==> config.mk <==
export PLATFORM = ihp-sg13g2
export DESIGN_NAME = ap_ctrl_chain_driver
export DESIGN_NICKNAME = d
export VERILOG_FILES = /design/src/rtl/ap_ctrl_pkg.sv /design/src/rtl/ap_ts_fifo.sv /design/src/rtl/ap_ctrl_chain_driver.sv
export SDC_FILE = /design/constraint.sdc
export NUM_CORES = 1
export LEC_CHECK = 0
export CAP_MARGIN = 20
export CORE_UTILIZATION = 65
export CTS_BUF_LIST = sg13g2_buf_4
export DETAILED_ROUTE_END_ITERATION = 10
export DONT_BUFFER_PORTS = 1
export PLACE_DENSITY = 0.84
export SLEW_MARGIN = 10
export SYNTH_ARGS = -nofsm -noshare
export SYNTH_HDL_FRONTEND = slang
export SYNTH_SLANG_ARGS = --single-unit
==> constraint.sdc <==
create_clock -name clock -period 4.2 [get_ports clock]
set_input_delay 0.63 -clock clock [delete_from_list [all_inputs] [get_ports clock]]
set_output_delay 0.63 -clock clock [all_outputs]
set_load 0.01 [all_outputs]
==> src/rtl/ap_ctrl_pkg.sv <==
// ap_ctrl_pkg
// Shared definitions for the ap_ctrl_chain driver:
//   - default widths for the transaction/start/done counters and the
//     cycle timestamp / latency values
//   - default limit on started-but-not-done transactions
//   - the control FSM state type
package ap_ctrl_pkg;

  localparam int CNT_W_DEF     = 16;
  localparam int LAT_W_DEF     = 32;
  localparam int MAX_OUTST_DEF = 4;

  typedef enum logic [1:0] {
    IDLE   = 2'd0,
    ISSUE  = 2'd1,
    DRAIN  = 2'd2,
    FINISH = 2'd3
  } state_t;

endpackage

==> src/rtl/ap_ts_fifo.sv <==
// ap_ts_fifo
// Timestamp FIFO holding the launch cycle of every outstanding transaction.
// First-word-fall-through: pop_data always shows the oldest entry.
// A push and a pop may happen in the same cycle, including when full.
// Ports:
//   clock      rising-edge clock
//   reset      asynchronous active-low reset (empties the FIFO)
//   push       write push_data (ignored when full unless popping too)
//   push_data  WIDTH-bit entry to store
//   pop        drop the oldest entry (ignored when empty)
//   pop_data   oldest entry
//   full       DEPTH entries held
//   empty      no entries held
module ap_ts_fifo #(
  parameter int DEPTH = 4,
  parameter int WIDTH = 32
) (
  input  logic             clock,
  input  logic             reset,
  input  logic             push,
  input  logic [WIDTH-1:0] push_data,
  input  logic             pop,
  output logic [WIDTH-1:0] pop_data,
  output logic             full,
  output logic             empty
);

  // A depth-1 FIFO still needs a 1-bit pointer to index the storage.
  localparam int              AW      = (DEPTH > 1) ? $clog2(DEPTH) : 1;
  localparam logic [AW-1:0]   LAST    = AW'(DEPTH - 1);
  localparam logic [AW:0]     DEPTH_C = (AW + 1)'(DEPTH);

  logic [WIDTH-1:0] mem [DEPTH];
  logic [AW-1:0]    wr_ptr;
  logic [AW-1:0]    rd_ptr;
  logic [AW:0]      count;
  logic             do_push;
  logic             do_pop;

  function automatic logic [AW-1:0] ptr_inc(input logic [AW-1:0] p);
    return (p == LAST) ? '0 : p + 1'b1;
  endfunction

  assign empty    = (count == '0);
  assign full     = (count == DEPTH_C);
  assign do_pop   = pop && !empty;
  assign do_push  = push && (!full || do_pop);
  assign pop_data = mem[rd_ptr];

  always_ff @(posedge clock or negedge reset) begin
    if (!reset) begin
      wr_ptr <= '0;
      rd_ptr <= '0;
      count  <= '0;
    end else begin
      if (do_push) wr_ptr <= ptr_inc(wr_ptr);
      if (do_pop)  rd_ptr <= ptr_inc(rd_ptr);
      case ({do_push, do_pop})
        2'b10:   count <= count + 1'b1;
        2'b01:   count <= count - 1'b1;
        default: count <= count;
      endcase
    end
  end

  // Storage carries no reset; the pointers alone define what is valid.
  always_ff @(posedge clock) begin
    if (do_push) mem[wr_ptr] <= push_data;
  end

endmodule

==> src/rtl/ap_ctrl_chain_driver.sv <==
// ap_ctrl_chain_driver
// Drives an HLS-style ap_ctrl_chain block: launches a commanded number of
// transactions with ap_start/ap_ready, acknowledges completions with
// ap_done/ap_continue (with a programmable gap), keeps up to MAX_OUTST
// transactions in flight and measures per-transaction latency.
// Ports:
//   clock, reset          rising-edge clock, async active-low reset
//   cmd_valid/cmd_ready   run request handshake (ready only in IDLE)
//   cmd_num_txn           transactions to launch (0 = immediate finish)
//   cmd_cont_gap          ap_continue low cycles after each accepted done
//   ap_start/ap_ready     launch handshake to the driven block
//   ap_done/ap_continue   completion handshake from the driven block
//   busy                  not IDLE
//   finish                one-cycle pulse at run completion
//   started_cnt/done_cnt  accepted starts / accepted (matched) dones
//   last_lat/max_lat      latest and largest latency of the run, in cycles
//   err_done              sticky: a done arrived with nothing outstanding
module ap_ctrl_chain_driver
  import ap_ctrl_pkg::*;
#(
  parameter int CNT_W     = CNT_W_DEF,
  parameter int LAT_W     = LAT_W_DEF,
  parameter int MAX_OUTST = MAX_OUTST_DEF
) (
  input  logic             clock,
  input  logic             reset,
  input  logic             cmd_valid,
  output logic             cmd_ready,
  input  logic [CNT_W-1:0] cmd_num_txn,
  input  logic [3:0]       cmd_cont_gap,
  output logic             ap_start,
  input  logic             ap_ready,
  input  logic             ap_done,
  output logic             ap_continue,
  output logic             busy,
  output logic             finish,
  output logic [CNT_W-1:0] started_cnt,
  output logic [CNT_W-1:0] done_cnt,
  output logic [LAT_W-1:0] last_lat,
  output logic [LAT_W-1:0] max_lat,
  output logic             err_done
);

  localparam logic [CNT_W-1:0] OUTST_LIM = CNT_W'(MAX_OUTST);

  state_t           state;
  state_t           state_nxt;
  logic [CNT_W-1:0] num_q;
  logic [CNT_W-1:0] num_eff;
  logic [CNT_W-1:0] started_nxt;
  logic [CNT_W-1:0] done_nxt;
  logic [CNT_W-1:0] outst_nxt;
  logic [3:0]       gap_q;
  logic [3:0]       gap_cnt;
  logic [LAT_W-1:0] now;
  logic [LAT_W-1:0] ts_head;
  logic [LAT_W-1:0] lat_now;
  logic             cmd_acc;
  logic             st_acc;
  logic             dn_acc;
  logic             dn_ok;
  logic             dn_err;
  logic             start_nxt;
  logic             fifo_push;
  logic             fifo_full;
  logic             fifo_empty;

  function automatic logic [LAT_W-1:0] lat_max(input logic [LAT_W-1:0] a,
                                                input logic [LAT_W-1:0] b);
    return (a > b) ? a : b;
  endfunction

  assign cmd_ready   = (state == IDLE);
  assign busy        = (state != IDLE);
  assign finish      = (state == FINISH);
  assign ap_continue = (gap_cnt == 4'd0);

  assign cmd_acc = cmd_valid && cmd_ready;
  assign st_acc  = ap_start && ap_ready;
  assign dn_acc  = ap_done && ap_continue;
  // A done with an empty FIFO has no launch to match: flag it, count nothing.
  assign dn_ok   = dn_acc && !fifo_empty;
  assign dn_err  = dn_acc && fifo_empty;

  assign fifo_push = st_acc && (!fifo_full || dn_ok);
  // Modulo-2^LAT_W difference stays correct across timestamp wrap.
  assign lat_now   = now - ts_head;

  ap_ts_fifo #(
    .DEPTH (MAX_OUTST),
    .WIDTH (LAT_W)
  ) u_ts_fifo (
    .clock     (clock),
    .reset     (reset),
    .push      (fifo_push),
    .push_data (now),
    .pop       (dn_ok),
    .pop_data  (ts_head),
    .full      (fifo_full),
    .empty     (fifo_empty)
  );

  always_comb begin
    // On command acceptance the new count applies to this cycle's decision.
    num_eff     = cmd_acc ? cmd_num_txn : num_q;
    started_nxt = cmd_acc ? '0 : started_cnt + CNT_W'(st_acc);
    done_nxt    = cmd_acc ? '0 : done_cnt + CNT_W'(dn_ok);
    outst_nxt   = started_nxt - done_nxt;
    state_nxt   = state;

    case (state)
      IDLE:    if (cmd_acc) state_nxt = (cmd_num_txn == '0) ? FINISH : ISSUE;
      ISSUE:   if (st_acc && (started_nxt == num_q)) state_nxt = DRAIN;
      DRAIN:   if (done_cnt == num_q) state_nxt = FINISH;
      FINISH:  state_nxt = IDLE;
      default: state_nxt = IDLE;
    endcase

    // A pending request is held until taken; a new one (including the
    // back-to-back follow-up) only while starts remain and a slot is free.
    start_nxt = (ap_start && !ap_ready) ||
                ((state_nxt == ISSUE) && (started_nxt < num_eff) &&
                 (outst_nxt < OUTST_LIM));
  end

  always_ff @(posedge clock or negedge reset) begin
    if (!reset) state <= IDLE;
    else        state <= state_nxt;
  end

  always_ff @(posedge clock or negedge reset) begin
    if (!reset) begin
      ap_start    <= 1'b0;
      started_cnt <= '0;
      done_cnt    <= '0;
      num_q       <= '0;
      gap_q       <= '0;
      gap_cnt     <= '0;
      now         <= '0;
      last_lat    <= '0;
      max_lat     <= '0;
      err_done    <= 1'b0;
    end else begin
      ap_start    <= start_nxt;
      started_cnt <= started_nxt;
      done_cnt    <= done_nxt;
      now         <= now + 1'b1;

      if (cmd_acc) begin
        num_q   <= cmd_num_txn;
        gap_q   <= cmd_cont_gap;
        max_lat <= '0;
      end

      if (dn_acc)               gap_cnt <= gap_q;
      else if (gap_cnt != 4'd0) gap_cnt <= gap_cnt - 1'b1;

      if (dn_ok) begin
        last_lat <= lat_now;
        max_lat  <= lat_max(max_lat, lat_now);
      end

      if (cmd_acc) err_done <= 1'b0;
      if (dn_err)  err_done <= 1'b1;
    end
  end

endmodule

==> impl_metrics.py, run 1 <==
metrics = {
    "timing": {
        "post-route-period-util_pct": 93.4,
        "slew_viol_final": 0,
        "finalSetupViolCount": 0,
        "slew_headroom_pct": 76.5,
        "layout_min_cycle_time_ns": 3.92,
        "unrepaired_setup_endpoints_after_global_routing": "no",
        "least_margin_pin_slew_ns": 0.589,
        "fmax_mhz": 255,
        "fin_setup_tns_ns": 0,
        "timing.final.hold_violations": 0,
        "worst_clock_skew_ns": 0.0336,
        "fanout_violations": 0,
    },
    "worst_hold_path": {
        "worst_hold_path_type": "reg2reg",
        "worst_hold_path.num_cells": 2,
    },
    "routing": {
        "routed_wirelength_mm": 59.0,
        "firstDrtPassIters": 5,
        "remaining_drc_errors": 0,
        "route.detailed.wl_per_inst_um": 28.2,
        "drt_iter0_markers": 1074,
        "vias_per_cell": 6.74,
        "route.antenna.remaining_nets": 0,
        "dr_total_vias": 14100,
    },
    "clock_tree": {
        "worstSkewPairLatency_ns": 0.42,
        "h-tree-depth": 3,
        "cts.sink_count": 291,
        "clk_root_buffer_cell": "sg13g2_buf_4",
        "cts_tree": "done",
        "clock_tree.buffer_depth": 3,
        "numCtsBuffers": 59,
        "register_clock_pin_slew_on_the_reported_worst_setup_and_hold_paths_ns": 0.05,
    },
    "pwr": {
        "cellPowerDensity_nw_per_um2": 187,
        "total_power_mw": 6.32,
        "irDropWorstVdd_mv": 5.78,
        "p_leak_nw": 1210,
    },
    "setup_path": {
        "cp_launch_type": "flip-flop",
        "worstPathArrival_ns": 4.21,
        "worst-endpoint-required_ns": 4.49,
        "ff2ff_path_depth": 20,
        "worst-path-max-fanout": 8,
        "worstSetupPathType": "reg2reg",
        "kind_of_end_point_of_the_critical_path": "flip-flop",
    },
    "layout": {
        "drive_gt1_share_pct": 5.59,
        "fill_cells": 2248,
        "postLayoutCellArea_sq_um": 33700,
        "area_growth_syn_to_layout_pct": 2.84,
        "ant_diodes": 0,
        "nets": 2081,
    },
    "synthesis": {
        "synth-seq-cells": 291,
        "synth.distinct_cells": 38,
        "ys.warnings.count": 1,
        "avgSynthCellArea_sq_um": 16.6,
        "yosys.cell_count.top_type": "sg13g2_dfrbpq_1",
        "synth.area.top_cells": "sg13g2_dfrbpq_1 43%, sg13g2_mux2_1 8.7%, sg13g2_xnor2_1 6.1%",
        "synth_common_cells": "291 x sg13g2_dfrbpq_1, 181 x sg13g2_nand2_1, 167 x sg13g2_buf_1",
        "synthDominantAreaCellType": "sg13g2_dfrbpq_1",
        "cell_area_after_synthesis_sq_um": 32800,
        "share_of_yosys_cell_area_claimed_by_the_top_area_cell_type_pct": 43.5,
        "ys_seq_area_share_pct": 43.5,
        "yosys_most_used_dff": "sg13g2_dfrbpq_1",
        "synthCells": 1978,
    },
    "floorplanning": {
        "die_w_um": 260,
        "placeableCoreArea_sq_um": 50000,
        "fp.dieArea_sq_um": 67400,
        "dieHeight_um": 260,
        "floorplan.rows": 59,
        "num_io_pins": 127,
        "initial_core_util_pct": 65.6,
        "tap_cells": 0,
    },
    "global_routing": {
        "grt_first_pass_wirelength_mm": 92.4,
        "grt_max_degree": 164,
        "globalRouteTotalUtil_pct": 11.2,
        "vias_in_the_first_global_route": 13700,
        "gr-total-overflow": 0,
        "grt_antenna_before_repair": 0,
    },
    "placed_design": {
        "post-dp-hpwl_mm": 45.4,
        "globalplace.congestion": 0.537,
        "input_output_buffers": 0,
        "placed_area_sq_um": 32500,
    },
    "outcome": {
        "result_of_the_run": "completed",
    },
    "run": {
        "drv_cap": 0,
    },
}
==> cells in the final DEF (no fill, tap or decap), drive strengths merged <==
cell type,n
mux4,32
a22oi,28
mux2,157
o21ai,153
or3,11
and3,11
inv,119
tiehi,128
and4,12
nand3,77
nand4,37
or2,23
nor3,56
or4,5
xnor2,137
nor4,25
nand2b,33
a21o,28
nand2,181
xor2,43
nor2b,61
a21oi,62
nor2,131
nand3b,12
dfrbpq,291
a221oi,29
and2,30
buf,181
==> cell type report <==
class	instances	area, sq um	area share [%]
Tie cell	128	929	2.76
Sequential cell	291	14300	42.3
Clock buffer	65	943	2.80
Multi-Input combinational cell	1374	16000	47.5
Clock inverter	33	225	0.667
Timing Repair Buffer	116	882	2.62
Inverter	86	472	1.40
==> state kept, by name, indices dropped and copies added, names as in the netlist <==
register,count
gap_q,4
state,2
num_q,16
now,32
u_ts_fifo.mem,128
err_done,1
ap_start,1
max_lat,32
u_ts_fifo.rd_ptr,2
started_cnt,16
u_ts_fifo.wr_ptr,2
last_lat,32
done_cnt,16
u_ts_fifo.count,3
gap_cnt,4
==> metrics by stage <==
stage / worst slack [ns] / hold WS (ns) / util [%] / instances
2_1_floorplan: 1.20 / 0.262 / - / 2105
3_3_place_gp: 0.0853 / 0.271 / 64.9 / 1985
3_5_place_dp: -0.0706 / 0.277 / 64.9 / 1985
4_1_cts: 0.00164 / 0.289 / 67.3 / 2085
5_1_grt: 0.000744 / 0.292 / 67.4 / 2093
6_report: 0.277 / 0.289 / 67.4 / 2093
==> critical path: stages, from the launching register on <==
cell,delay (ns)
sg13g2_dfrbpq_1,0.29
sg13g2_buf_2,0.23
sg13g2_mux4_1,0.36
sg13g2_xnor2_1,0.17
sg13g2_and4_1,0.23
sg13g2_and3_1,0.14
sg13g2_a21o_1,0.17
sg13g2_a21o_1,0.21
sg13g2_buf_2,0.17
sg13g2_a221oi_1,0.11
sg13g2_nor4_2,0.21
sg13g2_a22oi_1,0.13
sg13g2_nor3_2,0.18
sg13g2_xnor2_1,0.13
sg13g2_nand4_1,0.20
sg13g2_inv_1,0.09
sg13g2_nand4_1,0.11
sg13g2_a22oi_1,0.14
sg13g2_buf_2,0.18
sg13g2_buf_2,0.19
sg13g2_mux2_1,0.19
==> cells by family after synthesis <==
| family | share of synthesized area, % |
|---|---|
| buffers and inverters | 7.67 |
| AO/OA/AOI/OAI | 9.33 |
| AND/OR/NAND/NOR | 19.1 |
| XOR/XNOR | 7.97 |
| multiplexers | 12.4 |
| flip-flops | 43.5 |
| other | 0.0221 |
==> path summary, 6_finish.rpt <==
| check | slack, ns | to | start |
|---|---|---|---|
| setup / recovery | 0.28 | max_lat[26] | u_ts_fifo.rd_ptr[0] |
| hold / removal | 0.29 | u_ts_fifo.mem[3][16] | u_ts_fifo.mem[3][16] |
| setup reg to reg | 0.28 | max_lat[26] | u_ts_fifo.rd_ptr[0] |
| hold reg to reg | 0.29 | u_ts_fifo.mem[3][16] | u_ts_fifo.mem[3][16] |
| max in group asynchronous | 3.69 | num_q[13] | reset |
| min in group asynchronous | 0.36 | now[12] | reset |
==> routing by layer <==
| metal | share of wire [%] | vias up | global-route usage, % | routed length (um) |
|---|---|---|---|---|
| Metal5 | 0 | - | 0 | 0 |
| Metal4 | 5.7 | 0 | 0.421 | 3340 |
| Metal3 | 42 | 517 | 16.4 | 24700 |
| Metal2 | 52 | 6549 | 29.4 | 31000 |
| Metal1 | - | 7043 | - | - |
==> power by group <==
part	internal, mW	total [mW]	switching [mW]
Clock	0.604	1.31	0.706
Sequential	3.89	4.01	0.120
Combinational	0.553	1.00	0.449
Total	5.04	6.32	1.27
==> what timing repair did <==
item	in CTS	in global routing
resized for setup	1	6
setup buffers	2	8
hold buffers	0	0
endpoints found under the setup margin	8	31
pin swaps	1	3
Power figures use the tool's default switching activity.
==> run 2, diff against run 1 <==
- CELL_PAD_IN_SITES_DETAIL_PLACEMENT: default -> 0
- CELL_PAD_IN_SITES_GLOBAL_PLACEMENT: default -> 1
- CORE_UTILIZATION: 65 -> 53
- PLACE_DENSITY: 0.84 -> default
- PLACE_DENSITY_LB_ADDON: default -> 0.1
==> impl_metrics.py, run 2 (same netlist as run 1, synthesis figures left out) <==
metrics = {
    "placed_design": {
        "post-dp-hpwl_mm": 49.8,
        "input_output_buffers": 0,
        "place.detailed.instances": 1994,
        "placed_area_sq_um": 32500,
        "dpl_worst_slack_ns": 0.226,
        "globalplace.congestion": 0.478,
    },
    "routing": {
        "dr_total_vias": 13600,
        "drt_iter0_markers": 787,
        "remaining_drc_errors": 0,
        "route.detailed.wl_per_inst_um": 30.7,
        "route.antenna.remaining_nets": 0,
        "vias_per_cell": 6.49,
        "firstDrtPassIters": 4,
        "routed_wirelength_mm": 64.2,
    },
    "layout": {
        "max_flop_register": "u_ts_fifo.mem",
        "area_growth_syn_to_layout_pct": 2.82,
        "finalNonFillerCells": 2091,
        "mostFrequentLayoutCells": "290 x sg13g2_dfrbpq_1, 181 x sg13g2_nand2_1, 157 x sg13g2_mux2_1",
        "final-seq-area_sq_um": 14300,
        "core_utilization_of_the_finished_layout_pct": 55.3,
        "ant_diodes": 0,
        "fill_cells": 3347,
        "largest_register_ff_count": 128,
        "drive_gt1_share_pct": 5.31,
        "mostFrequentLayoutCell": "sg13g2_dfrbpq_1",
        "nets": 2087,
        "multi_input_area_sq_um": 16000,
        "postLayoutCellArea_sq_um": 33700,
    },
    "timing": {
        "finalSetupViolCount": 0,
        "slew_viol_final": 0,
        "holdWs_ns": 0.286,
        "post-route-period-util_pct": 91.4,
        "fanout_violations": 0,
        "least_margin_pin_slew_ns": 0.613,
        "layout_min_cycle_time_ns": 3.84,
        "timing.final.hold_violations": 0,
        "worst_slack_ns": 0.360,
        "fin_setup_tns_ns": 0,
        "unrepaired_setup_endpoints_after_global_routing": "no",
        "fmax_mhz": 260,
        "slew_headroom_pct": 75.6,
        "worst_clock_skew_ns": 0.0309,
    },
    "pwr": {
        "power_frac_seq_pct": 63.2,
        "total_power_mw": 6.34,
        "p_clk_share_pct": 20.7,
        "power.combinational.fraction_pct": 16.0,
        "cellPowerDensity_nw_per_um2": 188,
        "cell_internal_pwr_mw": 5.05,
        "switchingPower_mw": 1.29,
        "irDropWorstVdd_mv": 3.07,
        "p_leak_nw": 1850,
        "switching_share_pct": 20.4,
    },
    "run": {
        "drv_cap": 0,
    },
    "floorplanning": {
        "tap_cells": 0,
        "initial_core_util_pct": 53.8,
        "floorplan.rows": 65,
        "num_io_pins": 127,
        "placeableCoreArea_sq_um": 61000,
        "die_w_um": 284,
        "dieHeight_um": 284,
        "fp.dieArea_sq_um": 80500,
    },
    "clock_tree": {
        "numCtsBuffers": 63,
        "clock_tree.buffer_depth": 3,
        "clk_root_buffer_cell": "sg13g2_buf_4",
        "register_clock_pin_slew_on_the_reported_worst_setup_and_hold_paths_ns": 0.05,
        "hold_buffers": 0,
        "cts_tree": "done",
        "cts.sink_count": 291,
        "h-tree-depth": 3,
        "worstSkewPairLatency_ns": 0.44,
    },
    "global_routing": {
        "gr-total-overflow": 0,
        "globalRouteTotalUtil_pct": 10.3,
        "grt_first_pass_wirelength_mm": 97.6,
        "vias_in_the_first_global_route": 13700,
        "grt_antenna_before_repair": 0,
        "grt_max_degree": 164,
    },
    "setup_path": {
        "cp_launch_type": "flip-flop",
        "worst-path-max-fanout": 8,
        "worst-endpoint-required_ns": 4.51,
        "kind_of_end_point_of_the_critical_path": "flip-flop",
        "worstPathArrival_ns": 4.15,
        "worstSetupPathType": "reg2reg",
    },
    "outcome": {
        "result_of_the_run": "completed",
    },
    "worst_hold_path": {
        "worst_hold_path_type": "reg2reg",
    },
}
## run 2: critical path, stage by stage, from the launching register on
cell	delay, ns
sg13g2_dfrbpq_2	0.27
sg13g2_buf_8	0.14
sg13g2_buf_1	0.16
sg13g2_mux4_1	0.32
sg13g2_xnor2_1	0.19
sg13g2_and3_1	0.13
sg13g2_a221oi_1	0.24
sg13g2_o21ai_1	0.10
sg13g2_a21o_1	0.18
sg13g2_buf_1	0.17
sg13g2_a22oi_1	0.14
sg13g2_buf_1	0.16
sg13g2_a21o_1	0.10
sg13g2_a22oi_1	0.07
sg13g2_nor3_2	0.16
sg13g2_xnor2_1	0.13
sg13g2_nand4_1	0.21
sg13g2_inv_1	0.08
sg13g2_nand4_1	0.10
sg13g2_a22oi_1	0.14
sg13g2_buf_8	0.13
sg13g2_buf_1	0.19
sg13g2_mux2_1	0.20
## run 2: final timing paths
check,endpoint,cells after the start,from,slack (ns)
max,max_lat[17],22,u_ts_fifo.rd_ptr[0],0.36
min,u_ts_fifo.mem[1][20],2,u_ts_fifo.mem[1][20],0.29
max reg2reg,max_lat[17],22,u_ts_fifo.rd_ptr[0],0.36
min reg2reg,u_ts_fifo.mem[1][20],2,u_ts_fifo.mem[1][20],0.29
max in group asynchronous,u_ts_fifo.rd_ptr[1],0,reset,3.76
min in group asynchronous,gap_cnt[1],0,reset,0.30
## run 2: per-layer routing
layer / vias up / routed length [um] / global-route usage (%) / part of all wire (%)
Metal1: 7046 / - / - / -
Metal2: 6286 / 33800 / 25.0 / 53
Metal3: 227 / 28900 / 16.9 / 45
Metal4: 2 / 1470 / 0.112 / 2.3
Metal5: - / 1 / 0 / 0.0016
## run 2: what timing repair did
| item | in CTS | in global routing |
|---|---|---|
| setup buffers | 0 | 3 |
| setup endpoints to repair | 0 | 28 |
| resized for setup | 0 | 5 |
## run 2: layout make-up
cell class | count | share of cell area [%]
Clock buffer | 65 | 2.80
Clock inverter | 29 | 0.576
Inverter | 86 | 1.40
Multi-Input combinational cell | 1374 | 47.5
Sequential cell | 291 | 42.3
Tie cell | 128 | 2.76
Timing Repair Buffer | 118 | 2.68
## run 2: power by group through the flow
stage / logic, mW / clock network, mW / registers, mW
after floorplan: 0.949 / 0 / 3.99
after global placement: 1.01 / 0 / 4.06
after detailed placement: 1.01 / 0 / 4.06
after CTS: 1.02 / 1.32 / 4.01
after global routing: 1.09 / 1.45 / 4.02
final: 1.02 / 1.31 / 4.01
==> run 3, diff against run 2 <==
- MAX_ROUTING_LAYER: default -> Metal4
- SYNTH_HIERARCHICAL: default -> 1
==> impl_metrics.py, run 3 <==
metrics = {
    "timing": {
        "fmax_mhz": 258,
        "least_margin_pin_slew_ns": 0.434,
        "slew_viol_final": 0,
        "timing.final.hold_violations": 0,
        "fanout_violations": 0,
        "worst_clock_skew_ns": 0.0297,
        "slew_headroom_pct": 82.7,
        "fin_setup_tns_ns": 0,
        "worst_slack_ns": 0.322,
        "post-route-period-util_pct": 92.3,
        "finalSetupViolCount": 0,
        "layout_min_cycle_time_ns": 3.88,
    },
    "synthesis": {
        "ys.warnings.count": 4,
        "synth-seq-cells": 291,
        "synth.distinct_cells": 44,
        "yosys_most_used_dff": "sg13g2_dfrbpq_1",
        "synth_common_cells": "291 x sg13g2_dfrbpq_1, 193 x sg13g2_mux2_1, 138 x sg13g2_nand2_1",
        "share_of_yosys_cell_area_claimed_by_the_top_area_cell_type_pct": 44.0,
        "cell_area_after_synthesis_sq_um": 32400,
        "avgSynthCellArea_sq_um": 17.8,
        "yosys.cell_count.top_type": "sg13g2_dfrbpq_1",
        "synth.area.top_cells": "sg13g2_dfrbpq_1 44%, sg13g2_mux2_1 11%, sg13g2_xnor2_1 5.5%",
        "synthDominantAreaCellType": "sg13g2_dfrbpq_1",
        "ys_seq_area_share_pct": 44.0,
        "synthCells": 1820,
    },
    "pwr": {
        "cellPowerDensity_nw_per_um2": 198,
        "p_leak_nw": 1830,
        "irDropWorstVdd_mv": 3.61,
    },
    "layout": {
        "final-seq-area_sq_um": 14300,
        "largest_register_ff_count": 128,
        "ant_diodes": 0,
        "mostFrequentLayoutCell": "sg13g2_dfrbpq_1",
        "fill_cells": 3349,
        "max_flop_register": "u_ts_fifo/mem",
        "nets": 2029,
        "area_growth_syn_to_layout_pct": 3.59,
        "multi_input_area_sq_um": 15900,
        "mostFrequentLayoutCells": "291 x sg13g2_dfrbpq_1, 193 x sg13g2_mux2_1, 138 x sg13g2_nand2_1",
        "drive_gt1_share_pct": 5.86,
    },
    "routing": {
        "drt_iter0_markers": 657,
        "dr_total_vias": 13200,
        "route.detailed.wl_per_inst_um": 30.9,
        "route.antenna.remaining_nets": 0,
        "routed_wirelength_mm": 62.8,
        "firstDrtPassIters": 4,
        "vias_per_cell": 6.48,
        "remaining_drc_errors": 0,
    },
    "setup_path": {
        "worstSetupPathType": "reg2reg",
        "worstPathArrival_ns": 4.16,
        "timing.rr.end": "max_lat[6]",
        "worst-endpoint-required_ns": 4.48,
        "kind_of_end_point_of_the_critical_path": "flip-flop",
        "r2r_start": "u_ts_fifo/rd_ptr[0]",
        "reg2reg_setup_slack_ns": 0.32,
        "ff2ff_path_depth": 24,
        "worst-path-max-fanout": 8,
        "cp_launch_type": "flip-flop",
    },
    "floorplanning": {
        "placeableCoreArea_sq_um": 60600,
        "dieHeight_um": 282,
        "fp.dieArea_sq_um": 79600,
        "num_io_pins": 127,
        "initial_core_util_pct": 53.4,
        "die_w_um": 282,
        "floorplan.rows": 65,
        "tap_cells": 0,
    },
    "global_routing": {
        "grt_first_pass_wirelength_mm": 96.9,
        "grt_antenna_before_repair": 0,
        "vias_in_the_first_global_route": 13700,
        "grt_max_degree": 164,
        "gr-total-overflow": 0,
        "globalRouteTotalUtil_pct": 14.2,
    },
    "placed_design": {
        "dpl_worst_slack_ns": -0.0204,
        "input_output_buffers": 0,
        "post-dp-hpwl_mm": 48.1,
        "globalplace.congestion": 0.607,
    },
    "run": {
        "drv_cap": 0,
    },
    "clock_tree": {
        "clock_tree.buffer_depth": 3,
        "worstSkewPairLatency_ns": 0.42,
        "register_clock_pin_slew_on_the_reported_worst_setup_and_hold_paths_ns": 0.05,
        "h-tree-depth": 3,
        "cts.sink_count": 291,
        "cts_tree": "done",
        "numCtsBuffers": 62,
        "clk_root_buffer_cell": "sg13g2_buf_4",
        "hold_buffers": 0,
    },
    "worst_hold_path": {
        "hold_end": "gap_cnt[0]",
        "worst_hold_path.num_cells": 1,
        "worst_hold_startpoint": "gap_cnt[0]",
        "worst_hold_path_type": "reg2reg",
    },
    "outcome": {
        "result_of_the_run": "completed",
    },
}
[run 3: changes by cell type in the layout (fill, tap and decap cells not counted), sizes merged, moves of 11 or more]
| cell | delta |
|---|---|
| nand2b | +16 |
| nand2 | -41 |
| xnor2 | -14 |
| nand4 | -12 |
| a21oi | +11 |
| mux2 | +38 |
| o21ai | -28 |
| xor2 | +13 |
| nand3 | -17 |
| nor3 | -19 |
[run 3: worst max path at each step]
stage,from,to,slack [ns],depth (start not counted)
floorplan,u_ts_fifo/rd_ptr[0],max_lat[18],0.86,24
global placement,u_ts_fifo/rd_ptr[0],max_lat[27],-0.02,21
detailed placement,u_ts_fifo/rd_ptr[0],max_lat[30],-0.02,21
CTS,u_ts_fifo/rd_ptr[0],max_lat[25],0.008,20
global route,u_ts_fifo/rd_ptr[0],max_lat[3],-0.002,24
finish,u_ts_fifo/rd_ptr[0],max_lat[6],0.32,24
[run 3: layout make-up]
type | instances | area share [%]
Clock buffer | 65 | 2.81
Multi-Input combinational cell | 1320 | 47.3
Timing Repair Buffer | 110 | 2.65
Clock inverter | 27 | 0.482
Sequential cell | 291 | 42.5
Tie cell | 128 | 2.77
Inverter | 91 | 1.48
[run 3: timing repair]
item                       CTS  global route
setup endpoints to repair   23            31
pin swaps                    0             6
gates resized for setup      1             8
setup buffers                0             6
[run 3: cells by family after synthesis]
kind of cell | after synthesis | share of synthesized area, %
AND/OR/NAND/NOR | 640 | 17.7
multiplexers | 227 | 14.7
flip-flops | 291 | 44.0
other | 1 | 0.0224
AO/OA/AOI/OAI | 274 | 8.58
XOR/XNOR | 179 | 8.03
buffers and inverters | 208 | 6.97
[run 3: metal layers]
layer   track usage [%]  wire length, um
Metal4            0.173             1120
Metal2             24.7            33000
Metal3             16.9            28600
Metal5                -                0
[run 3: per-stage QoR]
stage | hold slack [ns] | instances | area [sq um] | total power [mW] | util, %
6_report | 0.298 | 2032 | 33500 | 6.64 | 55.3
5_1_grt | 0.267 | 2032 | 33500 | 6.90 | 55.3
4_1_cts | 0.292 | 2026 | 33400 | 6.67 | 55.2
3_5_place_dp | 0.284 | 1934 | 32300 | 5.41 | 53.3
3_3_place_gp | 0.279 | 1934 | 32300 | 5.39 | 53.3
2_1_floorplan | 0.262 | 1947 | 33300 | 5.17 | -
[run 3: critical path: stages, from the launching register on]
cell and delay, ns:
sg13g2_dfrbpq_1 0.27, sg13g2_buf_4 0.19, sg13g2_buf_8 0.12, sg13g2_mux4_1 0.26, sg13g2_nor2b_1 0.21, sg13g2_a21oi_1 0.17, sg13g2_and3_1 0.11, sg13g2_or2_1 0.11
sg13g2_a21oi_1 0.18, sg13g2_nand3_1 0.13, sg13g2_buf_4 0.11, sg13g2_a21oi_1 0.12, sg13g2_buf_1 0.13, sg13g2_a21oi_1 0.15, sg13g2_or2_1 0.18, sg13g2_a22oi_1 0.11
sg13g2_o21ai_1 0.08, sg13g2_a21oi_1 0.16, sg13g2_o21ai_1 0.12, sg13g2_nand3_1 0.09, sg13g2_a21oi_1 0.08, sg13g2_o21ai_1 0.17, sg13g2_buf_8 0.15, sg13g2_buf_2 0.15
sg13g2_mux2_1 0.18
[run 3: power by group]
group / internal [mW] / switching (mW)
Combinational: 0.621 / 0.467
Sequential: 4.05 / 0.224
Clock: 0.590 / 0.693
Total: 5.26 / 1.38
